===== config.mk =====
export PLATFORM = ihp-sg13g2
export DESIGN_NAME = piso_shift_tx
export DESIGN_NICKNAME = d
export VERILOG_FILES = /design/src/rtl/piso_pkg.sv /design/src/rtl/bit_tick_gen.sv /design/src/rtl/piso_shift_tx.sv
export SDC_FILE = /design/constraint.sdc
export NUM_CORES = 1
export LEC_CHECK = 0
export BUFFER_PORTS_ARGS = -buffer_cell sg13g2_buf_2
export CORE_MARGIN = 20
export CORE_UTILIZATION = 25
export DETAILED_ROUTE_END_ITERATION = 16
export PLACE_DENSITY_LB_ADDON = 0.15
export SLEW_MARGIN = 30
export SYNTH_ARGS = -nofsm -noshare
export SYNTH_HDL_FRONTEND = slang
export SYNTH_SLANG_ARGS = --single-unit

===== constraint.sdc =====
create_clock -name CLK -period 1.7 [get_ports CLK]
set_input_delay 0.425 -clock CLK [delete_from_list [all_inputs] [get_ports CLK]]
set_output_delay 0.425 -clock CLK [all_outputs]
set_load 0.1 [all_outputs]

===== src/rtl/piso_pkg.sv =====
// Shared types, constants and helpers for the PISO serial transmitter.
// States are plain logic constants so older flows read them unchanged.
package piso_pkg;

  typedef logic [1:0] state_t;

  localparam state_t ST_IDLE  = 2'd0;
  localparam state_t ST_SHIFT = 2'd1;
  localparam state_t ST_GAP   = 2'd2;

  localparam logic QH_RST    = 1'b0;
  localparam logic FRAME_RST = 1'b0;
  localparam logic DONE_RST  = 1'b0;

  // Ceiling log2; returns 0 for n <= 1.
  function automatic int clog2(input int n);
    int r;
    int v;
    r = 0;
    v = 1;
    while (v < n) begin
      v = v << 1;
      r = r + 1;
    end
    return r;
  endfunction

endpackage


===== src/rtl/bit_tick_gen.sv =====
// DIV-cycle period counter; TICK marks the last cycle of each period.
// Held at zero while RESTART is high so a period starts cleanly.
module bit_tick_gen
  import piso_pkg::*;
#(
  parameter int DIV = 1
) (
  input  logic CLK,
  input  logic RST,
  input  logic RESTART,
  output logic TICK
);

  localparam int CW = (clog2(DIV) > 0) ? clog2(DIV) : 1;
  localparam logic [CW-1:0] CNT_LAST = CW'(DIV - 1);

  logic [CW-1:0] cnt_q;
  logic [CW-1:0] cnt_d;

  assign TICK = (cnt_q == CNT_LAST);

  // Count up, wrapping after the last cycle of a period.
  always_comb begin
    cnt_d = cnt_q + 1'b1;
    if (RESTART || TICK) begin
      cnt_d = '0;
    end
  end

  // Period counter register.
  always_ff @(posedge CLK or posedge RST) begin
    if (RST) begin
      cnt_q <= '0;
    end else begin
      cnt_q <= cnt_d;
    end
  end

endmodule


===== src/rtl/piso_shift_tx.sv =====
// 74x165-style parallel-in/serial-out transmitter, MSB first,
// with valid/ready load, programmable bit period and inter-word gap.
module piso_shift_tx
  import piso_pkg::*;
#(
  parameter int WIDTH = 8,
  parameter int DIV   = 1,
  parameter int GAP   = 0
) (
  input  logic             CLK,
  input  logic             RST,
  input  logic [WIDTH-1:0] D,
  input  logic             D_VALID,
  output logic             D_READY,
  input  logic             SER_IN,
  output logic             QH,
  output logic             QH_N,
  output logic             FRAME,
  output logic             DONE
);

  localparam int BW = (clog2(WIDTH) > 0) ? clog2(WIDTH) : 1;
  localparam int GW =
    (clog2(GAP * DIV + 1) > 0) ? clog2(GAP * DIV + 1) : 1;
  localparam int GAP_LAST = (GAP > 0) ? GAP - 1 : 0;
  localparam logic [BW-1:0] BIT_LAST = BW'(WIDTH - 1);
  localparam logic [GW-1:0] GAP_END  = GW'(GAP_LAST);

  state_t           state_q, state_d;
  logic [WIDTH-1:0] shreg_q, shreg_d;
  logic [BW-1:0]    bit_q, bit_d;
  logic [GW-1:0]    gap_q, gap_d;
  logic             frame_q, frame_d;
  logic             done_q, done_d;
  logic             tick;
  logic             last_bit;
  logic             word_end;

  bit_tick_gen #(
    .DIV(DIV)
  ) u_tick (
    .CLK    (CLK),
    .RST    (RST),
    .RESTART(state_q == ST_IDLE),
    .TICK   (tick)
  );

  assign last_bit = (bit_q == BIT_LAST);
  assign word_end = (state_q == ST_SHIFT) && tick && last_bit;

  assign D_READY = (state_q == ST_IDLE) ||
                   (word_end && (GAP == 0));
  assign QH    = shreg_q[WIDTH-1];
  assign QH_N  = ~shreg_q[WIDTH-1];
  assign FRAME = frame_q;
  assign DONE  = done_q;

  // Next-state: load, shift per bit period, gap timing.
  always_comb begin
    state_d = state_q;
    shreg_d = shreg_q;
    bit_d   = bit_q;
    gap_d   = gap_q;
    frame_d = frame_q;
    done_d  = 1'b0;
    case (state_q)
      ST_IDLE: begin
        if (D_VALID) begin
          shreg_d = D;
          bit_d   = '0;
          frame_d = 1'b1;
          state_d = ST_SHIFT;
        end
      end
      ST_SHIFT: begin
        if (tick) begin
          shreg_d = {shreg_q[WIDTH-2:0], SER_IN};
          bit_d   = bit_q + 1'b1;
          if (last_bit) begin
            done_d = 1'b1;
            bit_d  = '0;
            gap_d  = '0;
            if (GAP == 0 && D_VALID) begin
              shreg_d = D;
              frame_d = 1'b1;
            end else if (GAP == 0) begin
              frame_d = 1'b0;
              state_d = ST_IDLE;
            end else begin
              frame_d = 1'b0;
              state_d = ST_GAP;
            end
          end
        end
      end
      ST_GAP: begin
        if (tick) begin
          if (gap_q == GAP_END) begin
            gap_d   = '0;
            state_d = ST_IDLE;
          end else begin
            gap_d = gap_q + 1'b1;
          end
        end
      end
      default: begin
        state_d = ST_IDLE;
        frame_d = 1'b0;
      end
    endcase
  end

  // State and datapath registers; reset aborts any word in flight.
  always_ff @(posedge CLK or posedge RST) begin
    if (RST) begin
      state_q <= ST_IDLE;
      shreg_q <= {WIDTH{QH_RST}};
      bit_q   <= '0;
      gap_q   <= '0;
      frame_q <= FRAME_RST;
      done_q  <= DONE_RST;
    end else begin
      state_q <= state_d;
      shreg_q <= shreg_d;
      bit_q   <= bit_d;
      gap_q   <= gap_d;
      frame_q <= frame_d;
      done_q  <= done_d;
    end
  end

endmodule


==> metrics.cfg, run 1 <==
[routing]
wl_metal3_um=1000
first_iter_violations=24
metal4_length_um=0
vias_per_cell=5.61
wl_um=2300
first_pass_iters=3
route.detailed.drc=0
num_vias=550
ant_nets=0
wire_per_inst_um=23.5
highest_layer=Metal3
wl_metal2_um=1300

[cts]
cts_resized=0
cts_buffer_depth=2
cts_buffers=3
cts_max_level=1
cts_tree=done
clkLatencyLatePin_ps=170
clk_pin_slew_ps=50
cts.sinks=14
cts-root-buf=buf_4
postCtsSetupBuffers=0
ctsHoldBuffers=0

[critical_path]
r2r_slack_ps=670
crit_type=reg2out
crit_slowest_cell=dfrbpq_1
cp_max_fo=7
reg2reg_depth=5
critPathLaunch=bit_q[1]
required_ps=1270
r2r_start=state_q[0]
cp.arrival_ps=1000
critical_path.reg2reg.endpoint=FRAME
crit_end=D_READY
cpPeakStageDelay_ps=240
startpoint_type=flip-flop
critPathCaptureType=primary output
crit_chain=nand3_1 -> and2_1 -> inv_1 -> buf_2

[layout]
antenna-diode-count=0
num-nets-final=112
drive_gt1_share_pct=21.4
fill_cells=347
syn2layout_area_growth_pct=11.3
final_area_mm2=0.00147

[synthesis]
yosysSeqAreaShare_pct=51.9
ys_ff_latch=14
ys_types=22
yosysWarnings=1
synthCells=79
syn_nets=91
syn_area_mm2=0.00132
synth.avg_cell_area_um2=16.7

[sta]
slew_violations=0
relSlewSlack_pct=90.6
setup_ws_ps=275
tightestPinTransition_ps=236
drv_fanout=0
max_freq_mhz=702
setup_tns_ps=0
finalHoldViolCount=0
min_period_ps=1430
timing.final.crit_share_pct=83.8
clock-skew-final_ps=1.28
setup_viol=0
rsz0062_at_grt=no
worst_hold_slack_ps=302

[floorplan]
start_util_pct=26.8
core.rowCount=18
die-area_mm2=0.0127
die-width_um=113
core_area_mm2=0.00493
die_h_um=113
io_pins=17
nWellTaps=0

[grt]
grt_max_degree=9
antenna_found_initial=0
grt_usage_pct=2.70
grt_pass1_vias=600
grt_first_pass_wirelength_um=3760
grt_overflow=0

[power]
ir_drop_v=0.00333
p_leak_uw=0.220
power.density_mw_per_mm2=903
power_uw=1330

[placement]
dp_hpwl_um=1820
place_congestion=0.473
place_area_mm2=0.00143
pre_cts_ws_ps=462
place.port_buffers=16

[outcome]
status=complete, no violations

[job]
max-cap-violations=0

[worst_hold_path]
hp-class=reg2reg

[worst min-delay path by stage]
stage | startpoint | end | slack [ps] | cells past startpoint
detailed placement | shreg_q[2] | shreg_q[3] | 290 | 2
CTS | shreg_q[2] | shreg_q[3] | 300 | 2
finish | shreg_q[2] | shreg_q[3] | 300 | 2
floorplan | shreg_q[0] | shreg_q[1] | 280 | 2
global placement | shreg_q[2] | shreg_q[3] | 290 | 2
global route | shreg_q[2] | shreg_q[3] | 330 | 2
[registers in the layout, summed over array words and instances (netlist names)]
name     flops
DONE         1
FRAME        1
bit_q        3
shreg_q      8
state_q      1
[power breakdown]
part           total (uW)  switching (uW)  internal [uW]
clock                 130            65.0           65.1
sequential            721            69.1            652
combinational         476             314            162
total                1330             448            879
[Yosys cell counts (all sizes together)]
library cell  count  area, um^2
mux2              4        72.6
xor2              1        14.5
a21o              1        12.7
nand4             1        10.9
and2              2        18.1
nand2b            1        9.07
a22oi             1        10.8
inv              22         120
dfrbpq           14         686
or2               1        10.9
nor3              4        36.3
and4              1        14.5
o21ai             3        27.2
nor2              5        36.3
a221oi            8         116
a21oi             1        14.5
buf               4        68.9
nand3             2        18.1
nor2b             1        9.07
nand2             2        14.5
[cell type report]
class	count	area, um^2	share of cell area [%]
clock buffers	3	43.5	2.96
inverters	22	120	8.15
multi-input cells	39	446	30.4
repair buffers	20	174	11.9
flip-flops and latches	14	686	46.7
[worst max-delay path, delay by kind of cell, from the launching register on]
family                 cells  cell delay [ps]
and+or+nand+nor            2              320
buffers and inverters      2              280
DFF                        1              240
[layer usage]
metal   global-route usage [%]  vias to the layer above
Metal1                       -                      310
Metal2                    6.75                      240
Metal3                    4.37                        0
Metal4                       0                        0
Metal5                       0                        -
[layout by cell type, fill, tap and decap left out]
master and n:
inv_1 22, buf_2 16, dfrbpq_1 14, a221oi_1 8, nor2_1 5, mux2_1 4, nor3_1 4, buf_1 4
o21ai_1 3, buf_4 3, nand3_1 2, and2_1 2, nand2_1 2, a21oi_2 1, nor2b_1 1, a21o_1 1
xor2_1 1, nand4_1 1, and4_1 1, nand2b_1 1, a22oi_1 1, or2_2 1
[metrics by stage]
step	cells	utilization, %
3_3_place_gp	95	28.9
6_report	98	29.8
4_1_cts	98	29.8
2_1_floorplan	79	-
3_5_place_dp	95	28.9
5_1_grt	98	29.8
[logic make-up (layout without fill, tap and decap cells)]
logic type	count (synthesis)	after routing	share of synthesized area, %
AO/OA/AOI/OAI	14	14	13.7
XOR/XNOR	1	1	1.10
buffers and inverters	26	45	14.3
flip-flops	14	14	51.9
multiplexers	4	4	5.49
AND/OR/NAND/NOR	20	20	13.5
Note: power is estimated with default switching activity, not from simulation.
==> run 2: changes to the inputs <==
Clock period 1.7 ns to 1.35 ns, I/O delays scaled along.
==> metrics.cfg, run 2 (synthesized netlist as in run 1, its figures left out) <==
[outcome]
status=complete, no violations  ; unchanged

[cts]
cts-root-buf=buf_4  ; unchanged
clk_pin_slew_ps=50  ; about the same
cts_buffer_depth=2  ; unchanged
cts_buffers=3  ; unchanged
cts_tree=done  ; unchanged
cts.sinks=14  ; unchanged
cts_max_level=1  ; unchanged
clkLatencyLatePin_ps=180  ; was 170 ps

[placement]
place_congestion=0.472  ; was 0.473
dp_hpwl_um=1860  ; was 1820 um
place.port_buffers=16  ; unchanged
pre_cts_ws_ps=248  ; was 462 ps

[power]
ir_drop_v=0.00419  ; was 0.00333 V
power_uw=1730  ; was 1330 uW
p_leak_uw=0.218  ; was 0.220 uW
power.density_mw_per_mm2=1150  ; was 903 mW/mm^2

[layout]
drive_gt1_share_pct=23.5  ; was 21.4%
mostFrequentLayoutCell=inv_1  ; unchanged
layout_common_cells=inv_1, buf_2, dfrbpq_1  ; unchanged
syn2layout_area_growth_pct=14.3  ; was 11.3%
top_register=shreg_q  ; unchanged
top_regs=shreg_q (8), bit_q (3)  ; unchanged
largest_register_ffs=8  ; unchanged
antenna-diode-count=0  ; unchanged
num-nets-final=112  ; unchanged
final_core_util_pct=30.6  ; was 29.8%

[critical_path]
cp_num_cells=4  ; unchanged
critPathLaunch=bit_q[1]  ; unchanged
crit_chain=nand3_1 -> and2_2 -> inv_1 -> buf_16  ; was nand3_1 -> and2_1 -> inv_1 -> buf_2
r2r_slack_ps=340  ; was 670 ps
cpPeakStageDelay_ps=230  ; was 240 ps
cp.arrival_ps=910  ; was 1000 ps
crit_end=D_READY  ; unchanged
cp_num_buf_inv=2  ; unchanged
critical_path.reg2reg.endpoint=bit_q[1]  ; was FRAME
startpoint_type=flip-flop  ; unchanged
r2r_start=state_q[0]  ; unchanged
crit_type=reg2out  ; unchanged
crit_slowest_cell=dfrbpq_1  ; unchanged
required_ps=1010  ; was 1270 ps
reg2reg_depth=5  ; unchanged
critPathCaptureType=primary output  ; unchanged
crit_family=simple AND/OR/NAND/NOR gates  ; unchanged
cp_max_fo=7  ; unchanged

[routing]
wl_metal2_um=1330  ; was 1300 um
highest_layer=Metal3  ; unchanged
wl_um=2320  ; was 2300 um
ant_nets=0  ; unchanged
metal4_length_um=0  ; unchanged
wire_per_inst_um=23.7  ; was 23.5 um
route.detailed.drc=0  ; unchanged
wl_metal3_um=986  ; was 1000 um
first_pass_iters=3  ; unchanged
first_iter_violations=16  ; was 24
vias_per_cell=5.69  ; was 5.61
num_vias=558  ; was 550

[floorplan]
die_h_um=113  ; unchanged
io_pins=17  ; unchanged
core.rowCount=18  ; unchanged
die-area_mm2=0.0127  ; unchanged
core_area_mm2=0.00493  ; unchanged
start_util_pct=26.8  ; unchanged
die-width_um=113  ; unchanged
nWellTaps=0  ; unchanged

[sta]
finalHoldViolCount=0  ; unchanged
setup_tns_ps=0  ; unchanged
setup_viol=0  ; unchanged
setup_ws_ps=103  ; was 275 ps
drv_fanout=0  ; unchanged
rsz0062_at_grt=no  ; unchanged
max_freq_mhz=802
tightestPinTransition_ps=216  ; was 236 ps
slew_violations=0  ; unchanged
worst_hold_slack_ps=306  ; was 302 ps
min_period_ps=1250
timing.final.crit_share_pct=92.4
relSlewSlack_pct=91.4  ; was 90.6%
clock-skew-final_ps=3.37  ; was 1.28 ps

[job]
max-cap-violations=0  ; unchanged

[grt]
grt_max_degree=9  ; unchanged
grt_first_pass_wirelength_um=3830  ; was 3760 um
grt_pass1_vias=609  ; was 600
grt_usage_pct=2.79  ; was 2.70%
antenna_found_initial=0  ; unchanged
grt_overflow=0  ; unchanged

[worst_hold_path]
hp-class=reg2reg  ; unchanged
worstHoldStart=shreg_q[2]  ; unchanged

## run 2: cell types whose count changed in the layout (fill, tap and decap cells not counted)
cell    delta
and2_1     -1
and2_2     +1
buf_1      -1
buf_16     +1
## run 2: how the worst min path moves through the flow
stage / to / slack, ps / cells after the start
CTS: shreg_q[3] / 310 / 2
global placement: shreg_q[3] / 290 / 2
finish: shreg_q[3] / 310 / 2
global route: shreg_q[5] / 320 / 3
detailed placement: shreg_q[3] / 290 / 2
floorplan: shreg_q[1] / 280 / 2
## run 2: metal layers
layer,global-route usage [%],vias up
Metal1,-,309
Metal2,7.71,249
Metal3,3.94,0
Metal4,0,0
Metal5,0,-
## run 2: cell type report
| type | instances | area, um^2 |
|---|---|---|
| Clock buffer | 3 | 43.5 |
| Fill cell | 346 | 3420 |
| Inverter | 22 | 120 |
| Multi-Input combinational cell | 39 | 448 |
| Sequential cell | 14 | 686 |
| Timing Repair Buffer | 20 | 212 |
## run 2: metrics by stage
stage / std cells / area, um^2
after floorplan: 79 / 1320
after global placement: 95 / 1460
after detailed placement: 95 / 1460
after CTS: 98 / 1510
after global routing: 98 / 1510
final: 98 / 1510
## run 2: timing repair
| item | 4_1_cts | 5_1_grt |
|---|---|---|
| setup buffers | 0 | 0 |
| resized for setup | 0 | 1 |
| endpoints found under the setup margin | 0 | 1 |
| hold buffers | 0 | 0 |
## run 2: worst min-delay path, cell delays in order, from the launching register on
cell and delay, ps:
dfrbpq_1 180, inv_1 30, a221oi_1 60
## run 2: report_power, final
group | internal [uW] | switching [uW] | total [uW]
combinational | 253 | 400 | 654
sequential | 820 | 87.2 | 908
clock | 82.1 | 85.0 | 167
==> run 3: changes to the inputs <==
--- a/config.mk
+++ b/config.mk
@@ -10,5 +10,5 @@
 export CORE_UTILIZATION = 25
 export DETAILED_ROUTE_END_ITERATION = 16
-export PLACE_DENSITY_LB_ADDON = 0.15
+export PLACE_DENSITY = 0.41
 export SLEW_MARGIN = 30
 export SYNTH_ARGS = -nofsm -noshare
==> constraint.sdc (replaced) <==
create_clock -name CLK -period 1.35 [get_ports CLK]
set_input_delay 0.2025 -clock CLK [delete_from_list [all_inputs] [get_ports CLK]]
set_output_delay 0.2025 -clock CLK [all_outputs]
set_load 0.1 [all_outputs]
==> metrics.cfg, run 3 (synthesized netlist as in run 1, its figures left out) <==
[outcome]
status=complete, no violations  ; unchanged

[cts]
postCtsSetupBuffers=0  ; unchanged
cts_max_level=1  ; unchanged
clk_pin_slew_ps=50  ; about the same
cts_tree=done  ; unchanged
cts_resized=0  ; unchanged
cts-root-buf=buf_4  ; unchanged
cts.sinks=14  ; unchanged
cts_buffers=3  ; unchanged
ctsHoldBuffers=0  ; unchanged
cts_buffer_depth=2  ; unchanged
clkLatencyLatePin_ps=180  ; about the same

[layout]
syn2layout_area_growth_pct=11.4  ; was 14.3%
top_register=shreg_q  ; unchanged
largest_register_ffs=8  ; unchanged
num-nets-final=112  ; unchanged
layout_common_cells=inv_1, buf_2, dfrbpq_1  ; unchanged
final_area_mm2=0.00147  ; was 0.00151 mm^2
fill_cells=336  ; was 346
seq_area_um2=686  ; unchanged
top_regs=shreg_q (8), bit_q (3)  ; unchanged
mostFrequentLayoutCell=inv_1  ; unchanged
drive_gt1_share_pct=22.4  ; was 23.5%
antenna-diode-count=0  ; unchanged
multi_input_area_um2=446  ; was 448 um^2

[grt]
grt_overflow=0  ; unchanged
grt_pass1_vias=602  ; was 609
grt_first_pass_wirelength_um=3870  ; was 3830 um
antenna_found_initial=0  ; unchanged
grt_max_degree=9  ; unchanged
grt_usage_pct=2.86  ; was 2.79%

[floorplan]
die_h_um=113  ; unchanged
io_pins=17  ; unchanged
core.rowCount=18  ; unchanged
start_util_pct=26.8  ; unchanged
die-width_um=113  ; unchanged
nWellTaps=0  ; unchanged
die-area_mm2=0.0127  ; unchanged
core_area_mm2=0.00493  ; unchanged

[routing]
num_vias=545  ; was 558
route.detailed.drc=0  ; unchanged
first_iter_violations=16  ; unchanged
wl_um=2360  ; was 2320 um
ant_nets=0  ; unchanged
vias_per_cell=5.56  ; was 5.69
first_pass_iters=4  ; was 3
wire_per_inst_um=24.1  ; was 23.7 um

[critical_path]
critical_path.reg2reg.endpoint=shreg_q[3]  ; was bit_q[1]
startpoint_type=flip-flop  ; unchanged
critPathLaunch=bit_q[1]  ; unchanged
crit_chain=nand3_1 -> and2_1 -> inv_1 -> buf_2  ; was nand3_1 -> and2_2 -> inv_1 -> buf_16
r2r_slack_ps=350  ; was 340 ps
cp_max_fo=7  ; unchanged
crit_slowest_cell=dfrbpq_1  ; unchanged
critPathCaptureType=primary output  ; unchanged
crit_type=reg2out  ; unchanged
cpPeakStageDelay_ps=240  ; was 230 ps
cp.arrival_ps=1010  ; was 910 ps
r2r_start=state_q[0]  ; unchanged
reg2reg_depth=3  ; was 5
required_ps=1150  ; was 1010 ps
crit_end=D_READY  ; unchanged

[sta]
tightestPinTransition_ps=227  ; was 216 ps
slew_violations=0  ; unchanged
finalHoldViolCount=0  ; unchanged
rsz0062_at_grt=no  ; unchanged
relSlewSlack_pct=90.9  ; was 91.4%
drv_fanout=0  ; unchanged
setup_viol=0  ; unchanged
max_freq_mhz=825  ; was 802 MHz
timing.final.crit_share_pct=89.8  ; was 92.4%
worst_hold_slack_ps=197  ; was 306 ps
clock-skew-final_ps=0.755  ; was 3.37 ps
min_period_ps=1210  ; was 1250 ps
setup_tns_ps=0  ; unchanged

[power]
power.density_mw_per_mm2=1140  ; was 1150 mW/mm^2
ir_drop_v=0.00576  ; was 0.00419 V
p_leak_uw=0.221  ; was 0.218 uW

[job]
max-cap-violations=0  ; unchanged

[placement]
dp_hpwl_um=1840  ; was 1860 um
place_area_mm2=0.00143  ; was 0.00146 mm^2
place_congestion=0.472  ; about the same
place.port_buffers=16  ; unchanged

[worst_hold_path]
hp-class=in2reg  ; was reg2reg

[run 3: changes by cell type in the layout (fill, tap and decap cells not counted)]
cell | previous run | this run
and2_1 | 1 | 2
buf_16 | 1 | 0
and2_2 | 1 | 0
buf_2 | 16 | 17
[run 3: how the worst min path moves through the flow]
| stage | depth (start not counted) | to | start |
|---|---|---|---|
| after detailed placement | 2 | shreg_q[1] | shreg_q[0] |
| after global placement | 2 | shreg_q[2] | shreg_q[1] |
| after global routing | 3 | shreg_q[6] | D[6] |
| after CTS | 3 | shreg_q[6] | D[6] |
| after floorplan | 2 | shreg_q[1] | shreg_q[0] |
| final | 3 | shreg_q[6] | D[6] |
[run 3: per-stage QoR]
| step | utilization [%] | total power (uW) | setup slack [ps] | cells |
|---|---|---|---|---|
| after CTS | 29.8 | 1700 | 128 | 98 |
| after global routing | 29.8 | 1780 | 67.8 | 98 |
| after detailed placement | 29.0 | 1530 | 336 | 95 |
| after global placement | 29.0 | 1530 | 345 | 95 |
| final | 29.8 | 1680 | 137 | 98 |
| after floorplan | - | 1430 | 231 | 79 |
[run 3: report_power, final]
group / switching (uW) / internal (uW) / total (uW)
clock: 86.5 / 82.1 / 169
sequential: 98.6 / 820 / 919
combinational: 388 / 204 / 593
[run 3: area by class of cell]
| class | instances | area share, % |
|---|---|---|
| clock buffer | 3 | 2.96 |
| timing repair buffer | 20 | 12.0 |
| multi-input combinational | 39 | 30.3 |
| inverter | 22 | 8.14 |
| sequential | 14 | 46.6 |
[run 3: metal layers]
layer	wire length, um	part of all wire, %	vias to the layer above	global-route usage, %
Metal1	-	-	310	-
Metal2	1310	55	231	7.44
Metal3	1040	44	4	4.40
Metal4	9	0.38	0	0
Metal5	0	0	-	0
[run 3: critical path, delay by kind of cell, from the launching register on]
family | cells | cell delay (ps)
buf+inv | 2 | 260
simple gates | 2 | 320
flops | 1 | 240
